[config.mk]
export PLATFORM = ihp-sg13g2
export DESIGN_NAME = store_buffer
export DESIGN_NICKNAME = d
export VERILOG_FILES = /design/src/rtl/mips_mem_pkg.sv /design/src/rtl/store_buffer_match.sv /design/src/rtl/store_buffer.sv
export SDC_FILE = /design/constraint.sdc
export NUM_CORES = 1
export LEC_CHECK = 0
export ABC_AREA = 1
export BUFFER_PORTS_ARGS = -buffer_cell sg13g2_buf_2
export CAP_MARGIN = 20
export CORE_MARGIN = 20
export CORE_UTILIZATION = 58
export CTS_BUF_LIST = sg13g2_buf_4 sg13g2_buf_8
export DETAILED_ROUTE_END_ITERATION = 8
export GPL_TIMING_DRIVEN = 0
export PLACE_DENSITY = 0.87
export RECOVER_POWER = 100
export SETUP_SLACK_MARGIN = 0.02
export SLEW_MARGIN = 5
export SYNTH_ARGS = -nofsm -noshare
export SYNTH_HDL_FRONTEND = slang
export SYNTH_HIERARCHICAL = 1
export SYNTH_SLANG_ARGS = --single-unit
export TNS_END_PERCENT = 50
[constraint.sdc]
create_clock -name clk -period 2.7 [get_ports clk]
set_input_delay 0.405 -clock clk [delete_from_list [all_inputs] [get_ports clk]]
set_output_delay 0.405 -clock clk [all_outputs]
set_load 0.02 [all_outputs]
[src/rtl/mips_mem_pkg.sv]
// Shared data-memory constants and the store-buffer entry type.
package mips_mem_pkg;

  localparam int unsigned ADDR_W = 5;
  localparam int unsigned DATA_W = 32;

  typedef struct packed {
    logic [ADDR_W-1:0] addr;
    logic [DATA_W-1:0] data;
  } sb_entry_t;

endpackage

[src/rtl/store_buffer_match.sv]
// DEPTH-way load-address comparator; reports the youngest valid matching entry.
module store_buffer_match #(
  parameter int unsigned DEPTH  = 4,
  parameter int unsigned ADDR_W = mips_mem_pkg::ADDR_W,
  parameter int unsigned PW     = $clog2(DEPTH)
) (
  input  logic [DEPTH-1:0]  valid,
  input  logic [PW-1:0]     head,
  input  logic [PW-1:0]     tail,
  input  logic [ADDR_W-1:0] entryAddr [DEPTH],
  input  logic [ADDR_W-1:0] ldAddress,
  output logic              hit,
  output logic [PW-1:0]     hitIdx
);

  // Walk oldest to youngest starting at head so the last match seen is the youngest.
  always_comb begin
    logic [PW-1:0] idx;
    logic          done;
    hit    = 1'b0;
    hitIdx = '0;
    idx    = head;
    done   = 1'b0;
    for (int i = 0; i < DEPTH; i++) begin
      idx = head + PW'(i);
      if (i != 0 && idx == tail) done = 1'b1;
      if (!done && valid[idx] && entryAddr[idx] == ldAddress) begin
        hit    = 1'b1;
        hitIdx = idx;
      end
    end
  end

endmodule

[src/rtl/store_buffer.sv]
// Four-entry posted-write buffer in front of dataMemory.
// Define STORE_BUFFER_FWD_EN to forward pending stores to loads; otherwise matching loads stall.
module store_buffer #(
  parameter int unsigned DEPTH  = 4,
  parameter int unsigned ADDR_W = mips_mem_pkg::ADDR_W,
  parameter int unsigned DATA_W = mips_mem_pkg::DATA_W
) (
  input  logic                     clk,
  input  logic                     rst,
  input  logic                     stEnable,
  input  logic [ADDR_W-1:0]        stAddress,
  input  logic [DATA_W-1:0]        stData,
  input  logic                     ldEnable,
  input  logic [ADDR_W-1:0]        ldAddress,
  output logic [DATA_W-1:0]        ldData,
  output logic                     ldStall,
  output logic                     memWrEnable,
  output logic [ADDR_W-1:0]        memWrAddress,
  output logic [DATA_W-1:0]        memWrData,
  output logic                     memRdEnable,
  output logic [ADDR_W-1:0]        memRdAddress,
  input  logic [DATA_W-1:0]        memRdData,
  output logic [$clog2(DEPTH):0]   count
);

  localparam int unsigned PW = $clog2(DEPTH);
  localparam int unsigned CW = PW + 1;

  logic [ADDR_W-1:0] addrQ [DEPTH];
  logic [DATA_W-1:0] dataQ [DEPTH];
  logic [DEPTH-1:0]  validQ, validD;
  logic [PW-1:0]     headQ, headD, tailQ, tailD;
  logic [CW-1:0]     countQ, countD;
  logic              full, drain, hit;
  logic [PW-1:0]     hitIdx;

  store_buffer_match #(
    .DEPTH  (DEPTH),
    .ADDR_W (ADDR_W),
    .PW     (PW)
  ) u_match (
    .valid     (validQ),
    .head      (headQ),
    .tail      (tailQ),
    .entryAddr (addrQ),
    .ldAddress (ldAddress),
    .hit       (hit),
    .hitIdx    (hitIdx)
  );

  assign full  = (countQ == CW'(DEPTH));
  // A store into a full buffer forces a drain so the push is never refused.
  assign drain = (countQ != '0) && ((!ldEnable && !stEnable) || full || ldStall);

  always_comb begin
    headD  = headQ;
    tailD  = tailQ;
    countD = countQ;
    validD = validQ;
    if (drain) begin
      validD[headQ] = 1'b0;
      headD         = headQ + PW'(1);
    end
    if (stEnable) begin
      validD[tailQ] = 1'b1;
      tailD         = tailQ + PW'(1);
    end
    case ({stEnable, drain})
      2'b10:   countD = countQ + CW'(1);
      2'b01:   countD = countQ - CW'(1);
      default: countD = countQ;
    endcase
  end

  always_ff @(posedge clk or posedge rst) begin
    if (rst) begin
      headQ  <= '0;
      tailQ  <= '0;
      countQ <= '0;
      validQ <= '0;
    end else begin
      headQ  <= headD;
      tailQ  <= tailD;
      countQ <= countD;
      validQ <= validD;
    end
  end

  // Payload needs no reset; validQ decides whether a slot is live.
  always_ff @(posedge clk) begin
    if (stEnable) begin
      addrQ[tailQ] <= stAddress;
      dataQ[tailQ] <= stData;
    end
  end

`ifdef STORE_BUFFER_FWD_EN
  assign ldStall = 1'b0;
  assign ldData  = !ldEnable ? '0 : (hit ? dataQ[hitIdx] : memRdData);
`else
  assign ldStall = ldEnable && hit && validQ[hitIdx];
  assign ldData  = ldEnable ? memRdData : '0;
`endif

  assign memWrEnable  = drain;
  assign memWrAddress = addrQ[headQ];
  assign memWrData    = dataQ[headQ];
  assign memRdEnable  = ldEnable;
  assign memRdAddress = ldAddress;
  assign count        = countQ;

endmodule

==> summary.md, run 1 <==
| Metric | Value |
|---|---|
| Outcome | finished, violations left |
| Violated checks | max-fanout violations |
| Clock Skews | 0.003400 ns |
| Top FF cell, synth | dfrbpq_1 |
| Area added between synthesis and finish | 28.26% |
| Post-synthesis sequential area ratio | 0.5109 |
| Worst setup SP type | register |
| Transition time at the pin with the least slew margin | 0.3180 ns |
| Worst reg2reg path depth | 24 |
| Synthesized instance count | 1057 |
| Maximum fanout along the worst path | 8 |
| CTS tree | done |
| Clk pin slew, worst setup/hold paths | 0.02 ns |
| Summed negative setup slack over all endpoints | 0 ns |
| DRT Pass-1 Iters | 5 |
| Top cells by area in the synthesized netlist | dfrbpq_1, nand2_1, o21ai_1, a22oi_1, inv_1 |
| Total congestion overflow | 0 |
| Maximum level of the CTS H-tree | 5 |
| Overall routing resource usage | 0.1269 |
| Maximum buffer depth of the clock tree | 3 |
| Dominant cell type by area after synthesis | dfrbpq_1 |
| Root Driver | buf_8 |
| Multi-input combinational cell area | 0.006252 mm² |
| Worst-case hold path end point | dataQ[3][26]$_DFFE_PP_ |
| PD cells | 590.8 mW/mm² |
| Arrival time of data at the critical path endpoint | 2.26 ns |
| Critical register-to-register path endpoint | count[2]$_DFFE_PP0P_ |
| Port-buffer cells | 155 |
| Share of the synthesized area in the top cell type | 0.5109 |
| Initial standard-cell utilization of the core | 0.5938 |
| Area of the mapped netlist | 0.01525 mm² |
| Hold path cells | 2 |
| HPWL after detailed placement | 30680 µm |
| Clock latency on the worst-skew pair | 0.30 ns |
| Share of post-route cells with drive strength above 1 | 0.1648 |
| Post-Synthesis Mean Instance Area | 14.43 µm² |
| Number of warnings issued by yosys | 4 |
| Chip Height | 202.2 µm |
| Max-capacitance violation count | 0 |
| Diode count | 0 |
| RSZ-0062 raised after global routing | true |
| Total CTS buffers | 49 |
| Hold path startpoint | dataQ[3][26]$_DFFE_PP_ |
| Antenna violations before repair | 0 |
| Total number of nets in the final design | 1566 |
| Final critical-path share of the clock period | 0.9857 |
| Post-layout util | 0.7616 |
| First-pass GRT wire length | 59700 µm |
| Die extent in x | 202.2 µm |
| Hold violation count in the final report | 0 |
| Area of the die | 0.04086 mm² |
| I/O pin count | 158 |
| Final routed DRC violation total | 0 |
| Number of max-fanout violations in the final report | 1 |
| Number of vias after detailed routing | 8624 |
| Critical path type | reg2out |
| Max Transition Viols Final | 0 |
| Number of vias per cell | 5.800 |
| DRT antenna net count | 0 |
| Max IR drop VDD | 0.01068 V |
| Register-to-Register Setup Slack | 0.32 ns |
| Aggregate routed wire length | 39710 µm |
| Headroom to the max-slew limit | 0.8732 |
| Tapcells inserted | 0 |
| Number of core rows | 42 |
| Clock Sink Count | 159 |
| Kind of capture point of the worst setup path | output port |
| Fmax | 375.7 MHz |
| Core Box Area | 0.02568 mm² |
| Mean routed wirelength per cell | 26.71 µm |
| Number of distinct library cells after synthesis | 25 |
| Fin crit period | 2.661 ns |
| Fill cell total of the finished layout | 1153 |
| Data required time at the worst endpoint | 2.30 ns |
| First DRT Iteration DRCs | 551 |
| Seq. cell area | 0.007793 mm² |
| R2R Path Start | headQ[0]$_DFFE_PP0P_ |
| Via count of the first global-routing pass | 8336 |
| Leakage power | 515.6 nW |
| Worst hold-check path type | reg2reg |
| Gp weighted congestion | 0.6423 |
| Number of synthesized register bits | 159 |
| Largest net degree at the start of global routing | 17 |
| Total of endpoints with negative setup slack in the final report | 0 |
| Total power consumption of the routed design | 11.56 mW |
## where the power goes
group | total (mW) | internal (mW) | switching, mW
logic | 4.37 | 1.66 | 2.71
clock network | 2.04 | 1.33 | 0.713
registers | 5.14 | 4.69 | 0.449
total | 11.6 | 7.68 | 3.87
## worst max-delay path, stage by stage, from the launching register on
cell,delay (ns)
dfrbpq_2,0.22
buf_8,0.10
buf_16,0.07
xnor2_1,0.13
buf_8,0.11
buf_16,0.07
o21ai_1,0.17
nand3_1,0.14
nor2_2,0.10
buf_1,0.10
nand2_2,0.06
nand2_2,0.04
nand3_1,0.08
nand2_2,0.05
inv_1,0.03
nand3_1,0.04
nand3_1,0.13
nand2_2,0.06
nand2_2,0.07
buf_8,0.09
inv_4,0.02
buf_8,0.07
## synth_stat cells, types with 2 or more instances
library cell    n
dfrbpq_1      159
nor2b_2         3
nor2_1         21
nand2_1       368
nand2_2        20
nand2b_1        2
xor2_1          2
xnor2_1        15
nand3_1        50
buf_1          29
o21ai_1       159
buf_8           6
a21oi_1         2
buf_4           8
nor2b_1         3
inv_1          94
nor2_2          3
buf_2          30
inv_2           4
a22oi_1        74
## worst max-delay path by stage
stage / start / to / depth (start not counted)
floorplan: headQ[0]$_DFFE_PP0P_ / memWrEnable / 18
global placement: headQ[0]$_DFFE_PP0P_ / memWrEnable / 19
detailed placement: headQ[0]$_DFFE_PP0P_ / memWrEnable / 22
CTS: headQ[0]$_DFFE_PP0P_ / memWrEnable / 21
global route: headQ[0]$_DFFE_PP0P_ / memWrEnable / 20
finish: headQ[0]$_DFFE_PP0P_ / memWrEnable / 21
## sequential cells by signal, indices dropped and copies added (netlist names)
register / cells
addrQ: 20
dataQ: 128
count: 3
validQ: 4
headQ: 2
tailQ: 2
## placed cells by master (no fill, tap or decap)
cell type and count:
nand3b_1 1, nor3_2 2, dfrbpq_2 2, nor2b_1 3, inv_4 2, nand2b_1 2
dlygate4sd2_1 1, nor2b_2 3, nand2_1 354, o21ai_1 159, nor2_1 15, a21oi_1 2
inv_1 93, nand4_1 1, inv_2 4, nor2_2 9, tiehi 148, buf_2 123
buf_8 59, xnor2_1 15, dfrbpq_1 157, nand3_1 50, buf_4 5, nand2_2 34
xor2_1 2, a22oi_1 74, buf_16 2, buf_1 165
## final cells by class
cell class,count,share of cell area
flip-flops and latches,159,0.3984
multi-input cells,726,0.3197
repair buffers,234,0.1059
clock buffers,49,0.05909
tie cells,148,0.05492
plain buffers,72,0.03349
inverters,98,0.02820
clock inverters,1,0.0002783
## logic make-up after synthesis
family / share of synthesized area
simple gates: 0.2400
xor+xnor: 0.01618
buf+inv: 0.08401
flops: 0.5109
other cells: 0.0004760
compound gates: 0.1484
## through the flow
stage               setup WS (ns)  instances  hold slack [ns]  area, µm²
detailed placement        -0.4057       1422           0.2823      18180
CTS                       0.01752       1485           0.2905      19640
finish                    0.03855       1487           0.2873      19560
floorplan                  0.5940       1204           0.2677      16320
global route              -0.1002       1487           0.3003      19560
global placement           0.2221       1359           0.2774      17720
## what timing repair did
action	in CTS	in global routing
resized for setup	36	20
pin swaps	11	16
endpoints found under the setup margin	11	2
hold buffers	0	0
setup buffers	14	5
## metal layers
layer   vias to the layer above  part of all wire  routed length, µm  GRT usage
Metal4                        0             0.064               2530   0.003766
Metal2                     3966              0.51              20320     0.3270
Metal5                        -                 0                  0          0
Metal1                     4285                 -                  -          -
Metal3                      373              0.42              16860     0.1927
Power figures use the tool's default switching activity.
==> run 2, diff against run 1 <==
--- a/config.mk
+++ b/config.mk
@@ -6,14 +6,14 @@
 export NUM_CORES = 1
 export LEC_CHECK = 0
 export ABC_AREA = 1
-export BUFFER_PORTS_ARGS = -buffer_cell sg13g2_buf_2
 export CAP_MARGIN = 20
-export CORE_MARGIN = 20
-export CORE_UTILIZATION = 58
+export CORE_MARGIN = 18
+export CORE_UTILIZATION = 65
 export CTS_BUF_LIST = sg13g2_buf_4 sg13g2_buf_8
 export DETAILED_ROUTE_END_ITERATION = 8
+export DONT_BUFFER_PORTS = 1
 export GPL_TIMING_DRIVEN = 0
-export PLACE_DENSITY = 0.87
+export PLACE_DENSITY = 0.88
 export RECOVER_POWER = 100
 export SETUP_SLACK_MARGIN = 0.02
 export SLEW_MARGIN = 5
==> constraint.sdc (replaced) <==
create_clock -name clk -period 3.2 [get_ports clk]
set_input_delay 0.48 -clock clk [delete_from_list [all_inputs] [get_ports clk]]
set_output_delay 0.48 -clock clk [all_outputs]
set_load 0.02 [all_outputs]
==> run 2 against run 1 <==
The flow still finishes with violations (max-fanout violations). Final cell count down 11%. Sequential share of layout area is 3.7 points higher. Design area decreased by 8.5%. Wire length decreased by 5.0%. Count of clock-buffer cells in the layout is the same. Die area down 12%. Core utilization rose by 1.3 points. Hold slack better by 0.0017 ns. Critical path depth grew 2.
==> summary.md, run 2 (synthesis gave the netlist of run 1 again) <==
| Metric | Value |
|---|---|
| Post-layout util | 0.7751 |
| Maximum level of the CTS H-tree | 5 |
| GR Layer Usage Metal2 | 0.3643 |
| Final standard cell area without fillers | 0.01789 mm² |
| Summed negative setup slack over all endpoints | 0 ns |
| Area of the die | 0.03579 mm² |
| Post-place setup slack | 0.05977 ns |
| Number of vias per cell | 6.284 |
| Clock latency on the worst-skew pair | 0.31 ns |
| Diode count | 0 |
| Arrival time of data at the critical path endpoint | 2.45 ns |
| Sw Pwr | 3.164 mW |
| Maximum buffer depth of the clock tree | 3 |
| Area of placed instances | 0.01676 mm² |
| Max Transition Viols Final | 0 |
| Chip Height | 189.2 µm |
| Mean routed wirelength per cell | 28.54 µm |
| HPWL after detailed placement | 28950 µm |
| Transition time at the pin with the least slew margin | 0.3211 ns |
| Overall routing resource usage | 0.1398 |
| Port-buffer cells | 0 |
| Final routed DRC violation total | 0 |
| Total CTS buffers | 49 |
| Aggregate routed wire length | 37730 µm |
| Max reg flops | 128 |
| Via count of the first global-routing pass | 7918 |
| Clock Sink Count | 159 |
| Root Driver | buf_8 |
| PD cells | 518.8 mW/mm² |
| Layer with the highest usage after global routing | Metal2 |
| Register bank with the most flops | dataQ |
| Worst reg2reg path depth | 25 |
| I/O pin count | 158 |
| Core Box Area | 0.02308 mm² |
| Data required time at the worst endpoint | 2.72 ns |
| Total power consumption of the routed design | 9.281 mW |
| Antenna violations before repair | 0 |
| Maximum fanout along the worst path | 8 |
| Violated checks | max-fanout violations |
| Logic gate share of total power | 0.344 |
| First-pass GRT wire length | 56800 µm |
| Critical path type | reg2out |
| Tapcells inserted | 0 |
| First DRT Iteration DRCs | 716 |
| Fmax | 341.1 MHz |
| GR Util Metal3 | 0.2052 |
| Share of total power in sequential cells | 0.470 |
| Proportion of power drawn by the clock network | 0.186 |
| Number of buffers inserted by hold repair at cts | 0 |
| Top flop regs | dataQ: 128 flops, addrQ: 20 flops, validQ: 4 flops |
| Total of endpoints with negative setup slack in the final report | 0 |
| Max IR drop VDD | 0.01209 V |
| Die extent in x | 189.2 µm |
| Hold path cells | 2 |
| DRT Pass-1 Iters | 5 |
| Switch share | 0.3409 |
| Cell internal pwr | 6.117 mW |
| Kind of capture point of the worst setup path | output port |
| Fin crit period | 2.932 ns |
| Initial standard-cell utilization of the core | 0.6608 |
| DRT antenna net count | 0 |
| Area added between synthesis and finish | 17.30% |
| Most common library cell in the layout ignoring fill and taps | nand2_1 |
| Most used cells in the layout excluding fill and tap cells | nand2_1, o21ai_1, dfrbpq_1 |
| RSZ-0062 raised after global routing | false |
| Number of max-fanout violations in the final report | 1 |
| Gp weighted congestion | 0.6304 |
| CTS tree | done |
| Outcome | finished, violations left |
| Share of post-route cells with drive strength above 1 | 0.07867 |
| Final critical-path share of the clock period | 0.9162 |
| Total congestion overflow | 0 |
| Largest net degree at the start of global routing | 17 |
| Fill cell total of the finished layout | 995 |
| Grt Metal4 use | 0.009768 |
| Clock Skews | 0.01040 ns |
| Hold violation count in the final report | 0 |
| Headroom to the max-slew limit | 0.8719 |
| Max-capacitance violation count | 0 |
| Worst setup SP type | register |
| Setup WS post-layout | 0.2681 ns |
| Leakage power | 433.3 nW |
| Total number of nets in the final design | 1401 |
| Number of core rows | 40 |
| Clk pin slew, worst setup/hold paths | 0.03 ns |
| Number of vias after detailed routing | 8308 |
| Worst hold-check path type | reg2reg |
run 2: cell types whose count changed in the layout (fill, tap and decap cells not counted), sizes merged:
cell	before	now
buf	354	189
run 2: per-layer routing:
metal,routed length (µm),up-vias
Metal1,-,3955
Metal2,18420,3824
Metal3,15630,523
Metal4,3632,6
Metal5,47,-
run 2: critical path, cell delays in order (launching register included):
cell and delay (ns):
dfrbpq_2 0.22, buf_8 0.09, buf_2 0.12, xnor2_1 0.16
buf_8 0.12, buf_2 0.13, nand2_1 0.07, o21ai_1 0.09
nand2_1 0.09, nor2_1 0.08, nand2_1 0.10, nor2b_1 0.08
nor3_1 0.05, nor2_1 0.09, nor2_2 0.06, inv_2 0.03
nand2_1 0.04, nand3_1 0.04, nand3_1 0.12, nand2_2 0.05
nand2_2 0.05, buf_8 0.08, buf_2 0.12, inv_2 0.07
run 2: power by group through the flow:
stage,combinational [mW],clock (mW),sequential [mW]
6_report,3.19,1.73,4.36
5_1_grt,3.52,1.81,4.42
4_1_cts,3.17,1.72,4.35
3_5_place_dp,3.12,0,4.37
3_3_place_gp,2.85,0,4.33
2_1_floorplan,2.22,0,4.24
run 2: repair_timing:
action                     4_1_cts  5_1_grt
setup endpoints to repair        1        1
pin swaps                        1        0
setup buffers                    1        4
hold endpoints to repair         0        0
gates resized for setup          5        7
gates cloned                     0        0
run 2: layout make-up:
cell class	instances	area [µm²]	area share
Inverter	98	542.5	0.03033
Buffer	73	631.4	0.03530
Sequential cell	159	7793	0.4356
Timing Repair Buffer	68	506.2	0.02830
Multi-Input combinational cell	726	6180	0.3455
Clock inverter	1	5.443	0.0003043
Tie cell	148	1074	0.06005
Clock buffer	49	1156	0.06461
run 2: per-stage QoR:
step / cells / hold WS, ns
finish: 1322 / 0.2889
global route: 1322 / 0.3001
CTS: 1316 / 0.2908
detailed placement: 1265 / 0.2820
global placement: 1204 / 0.2774
floorplan: 1204 / 0.2677
run 2: final timing paths:
kind,slack [ns],from,endpoint
max,0.27,headQ[0]$_DFFE_PP0P_,memWrEnable
min in group asynchronous,0.39,rst,headQ[1]$_DFFE_PP0P_
max reg2reg,0.78,headQ[0]$_DFFE_PP0P_,count[2]$_DFFE_PP0P_
min,0.29,dataQ[0][3]$_DFFE_PP_,dataQ[0][3]$_DFFE_PP_
min reg2reg,0.29,dataQ[0][3]$_DFFE_PP_,dataQ[0][3]$_DFFE_PP_
max in group asynchronous,2.51,rst,count[0]$_DFFE_PP0P_
==> run 3, diff against run 2 <==
--- a/config.mk
+++ b/config.mk
@@ -5,7 +5,6 @@
 export SDC_FILE = /design/constraint.sdc
 export NUM_CORES = 1
 export LEC_CHECK = 0
-export ABC_AREA = 1
 export CAP_MARGIN = 20
 export CORE_MARGIN = 18
 export CORE_UTILIZATION = 65
@@ -13,7 +12,7 @@
 export DETAILED_ROUTE_END_ITERATION = 8
 export DONT_BUFFER_PORTS = 1
 export GPL_TIMING_DRIVEN = 0
-export PLACE_DENSITY = 0.88
+export PLACE_DENSITY = 0.86
 export RECOVER_POWER = 100
 export SETUP_SLACK_MARGIN = 0.02
 export SLEW_MARGIN = 5
==> run 3 against run 2 <==
The run still ends with max-fanout violations unresolved. Clock power about the same. Sequential share of layout area increased by 0.25 points. Final cell count decreased by 37%. Non-clock buffer count decreased by 38. Largest cell class unchanged.
==> summary.md, run 3 <==
| Metric | Value |
|---|---|
| Gp weighted congestion | 0.6812 |
| Most common library cell in the layout ignoring fill and taps | dfrbpq_1 |
| Post-Synthesis Mean Instance Area | 25.63 µm² |
| Worst hold-check path type | in2reg |
| Clock latency on the worst-skew pair | 0.31 ns |
| Number of vias after detailed routing | 5348 |
| Fmax | 325.4 MHz |
| Number of warnings issued by yosys | 4 |
| Chip Height | 188.3 µm |
| Total number of nets in the final design | 914 |
| DRT antenna net count | 0 |
| Grt Metal4 use | 0.002381 |
| Max Transition Viols Final | 0 |
| Root Driver | buf_8 |
| Leakage power | 475.4 nW |
| Critical register-to-register path endpoint | headQ[1]$_DFFE_PP0P_ |
| Fin crit period | 3.073 ns |
| Routed length on Metal2 | 16120 µm |
| Overall routing resource usage | 0.1126 |
| Worst hold margin | 0.2941 ns |
| GR Layer Usage Metal2 | 0.2888 |
| First-pass GRT wire length | 44890 µm |
| Register-to-Register Setup Slack | 0.65 ns |
| Violated checks | max-fanout violations |
| Top flop regs | dataQ: 128 flops, addrQ: 20 flops, validQ: 4 flops |
| Number of distinct library cells after synthesis | 33 |
| Antenna violations before repair | 0 |
| CTS tree | done |
| Total of endpoints with negative setup slack in the final report | 0 |
| Worst-case hold path end point | dataQ[2][22]$_DFFE_PP_ |
| Max reg flops | 128 |
| Synthesized instance count | 588 |
| First DRT Iteration DRCs | 335 |
| Final routed DRC violation total | 0 |
| Number of buffers inserted by hold repair at cts | 0 |
| Worst setup SP type | register |
| Post-layout util | 0.7755 |
| Number of vias per cell | 6.405 |
| Kind of capture point of the worst setup path | output port |
| Share of the synthesized area in the top cell type | 0.5168 |
| Die extent in x | 188.3 µm |
| Number of synthesized register bits | 159 |
| Sum of Metal4 wire segment lengths after detailed routing | 956 µm |
| Proportion of power drawn by the clock network | 0.174 |
| Critical path type | reg2out |
| Logic gate share of total power | 0.363 |
| Port-buffer cells | 0 |
| Dominant combinational cell family by area after synthesis | multiplexers |
| Maximum buffer depth of the clock tree | 3 |
| Number of core rows | 40 |
| Post-synthesis sequential area ratio | 0.5168 |
| Number of max-fanout violations in the final report | 1 |
| Xor/xnor cell area share of the yosys netlist | 0.02889 |
| Summed negative setup slack over all endpoints | 0 ns |
| Final critical-path share of the clock period | 0.9604 |
| Area added between synthesis and finish | 18.00% |
| Clock Sink Count | 159 |
| Area fraction in and, or, nand and nor cells after synthesis | 0.06404 |
| Clock Skews | 0.01391 ns |
| Max IR drop VDD | 0.003846 V |
| Hold path startpoint | stData[22] |
| Top-count cell post-synth | dfrbpq_1 |
| Arrival time of data at the critical path endpoint | 2.59 ns |
| Core Box Area | 0.02293 mm² |
| Detailed-routed wire length on Metal3 | 13070 µm |
| Total power consumption of the routed design | 9.855 mW |
| Maximum level of the CTS H-tree | 5 |
| R2R Path Start | headQ[0]$_DFFE_PP0P_ |
| Area of placed instances | 0.01639 mm² |
| Area of the die | 0.03545 mm² |
| Hold violation count in the final report | 0 |
| Switch share | 0.2693 |
| PD cells | 554.1 mW/mm² |
| Sw Pwr | 2.654 mW |
| Diode count | 0 |
| Initial standard-cell utilization of the core | 0.6572 |
| Tapcells inserted | 0 |
| Cell internal pwr | 7.200 mW |
| Share of total power in sequential cells | 0.463 |
| Aggregate routed wire length | 30150 µm |
| Commonest cells post-synth | dfrbpq_1, mux2_1, mux4_1, and2_1, buf_1 |
| Largest net degree at the start of global routing | 17 |
| HPWL after detailed placement | 22880 µm |
| DRT Pass-1 Iters | 4 |
| Most used cells in the layout excluding fill and tap cells | dfrbpq_1, mux2_1, tiehi |
| Top FF cell, synth | dfrbpq_1 |
| Total CTS buffers | 49 |
| Register bank with the most flops | dataQ |
| Data required time at the worst endpoint | 2.72 ns |
| Worst reg2reg path depth | 18 |
| Max-capacitance violation count | 0 |
| Top cells by area in the synthesized netlist | dfrbpq_1, mux2_1, mux4_1, and2_1, xnor2_1 |
| Headroom to the max-slew limit | 0.8005 |
| Hold path cells | 1 |
| Via count of the first global-routing pass | 5614 |
| Multiplexer area fraction after synthesis | 0.3294 |
| Layer with the highest usage after global routing | Metal2 |
| I/O pin count | 158 |
| Total congestion overflow | 0 |
| Mean routed wirelength per cell | 36.11 µm |
| RSZ-0062 raised after global routing | true |
| Area of the mapped netlist | 0.01507 mm² |
| Complex-gate fraction of the synthesized area | 0.01491 |
| GR Util Metal3 | 0.1728 |
| Dominant cell type by area after synthesis | dfrbpq_1 |
| Outcome | finished, violations left |
| Final standard cell area without fillers | 0.01778 mm² |
| Clk pin slew, worst setup/hold paths | 0.03 ns |
| Transition time at the pin with the least slew margin | 0.5003 ns |
| Share of post-route cells with drive strength above 1 | 0.08982 |
| Maximum fanout along the worst path | 8 |
[run 3: power by group through the flow]
stage               logic (mW)  registers (mW)  clock network (mW)
global placement          3.27            4.50                   0
detailed placement        3.44            4.58                   0
CTS                       3.53            4.56                1.72
global route              3.81            4.64                1.81
finish                    3.58            4.56                1.71
floorplan                 2.81            4.38                   0
[run 3: repair_timing]
item	in CTS	in global routing
gates resized for setup	15	11
setup endpoints to repair	2	2
setup buffers	5	9
pin swaps	4	11
[run 3: worst max-delay path, cell delays in order (launching register included)]
cell	delay, ns
dfrbpq_2	0.19
buf_8	0.08
buf_16	0.07
buf_16	0.08
mux4_1	0.23
xor2_1	0.11
nor4_2	0.15
and4_1	0.19
buf_8	0.09
nor4_2	0.04
a221oi_1	0.15
o21ai_1	0.13
mux2_1	0.17
and4_1	0.18
or3_1	0.11
buf_8	0.08
and2_1	0.11
buf_8	0.10
[run 3: final cells by class]
| cell class | count | area [µm²] |
|---|---|---|
| sequential | 159 | 7793 |
| multi-input combinational | 363 | 6612 |
| fill | 791 | 5149 |
| clock buffer | 49 | 1156 |
| tie | 148 | 1074 |
| buffer | 53 | 555.2 |
| timing repair buffer | 50 | 524.4 |
| inverter | 12 | 65.32 |
| clock inverter | 1 | 5.443 |
[run 3: through the flow]
step / setup slack (ns) / cells
after detailed placement: -0.1772 / 769
after CTS: 0.02177 / 824
after floorplan: 0.6385 / 735
after global routing: -0.09131 / 835
after global placement: 0.4157 / 735
final: 0.1268 / 835
[run 3: worst max-delay path by stage]
stage	from	endpoint	slack (ns)	cells after the start
final	headQ[0]$_DFFE_PP0P_	memWrEnable	0.13	17
after global routing	headQ[0]$_DFFE_PP0P_	memWrEnable	-0.09	17
after CTS	headQ[0]$_DFFE_PP0P_	memWrEnable	0.02	18
after detailed placement	headQ[0]$_DFFE_PP0P_	memWrEnable	-0.18	18
after global placement	ldAddress[0]	memWrEnable	0.42	14
after floorplan	ldAddress[0]	memWrEnable	0.64	14
[run 3: kinds of logic after synthesis]
group	Yosys count
xor gates and xnor gates	30
muxes	212
AOI/OAI and AO/OA	21
DFF	159
other	1
and+or+nand+nor	100
buffers and inverters	65
[run 3: per-layer routing]
metal / vias to the layer above / part of all wire
Metal4: 0 / 0.032
Metal2: 2515 / 0.53
Metal3: 129 / 0.43
Metal1: 2704 / -
Metal5: - / 0
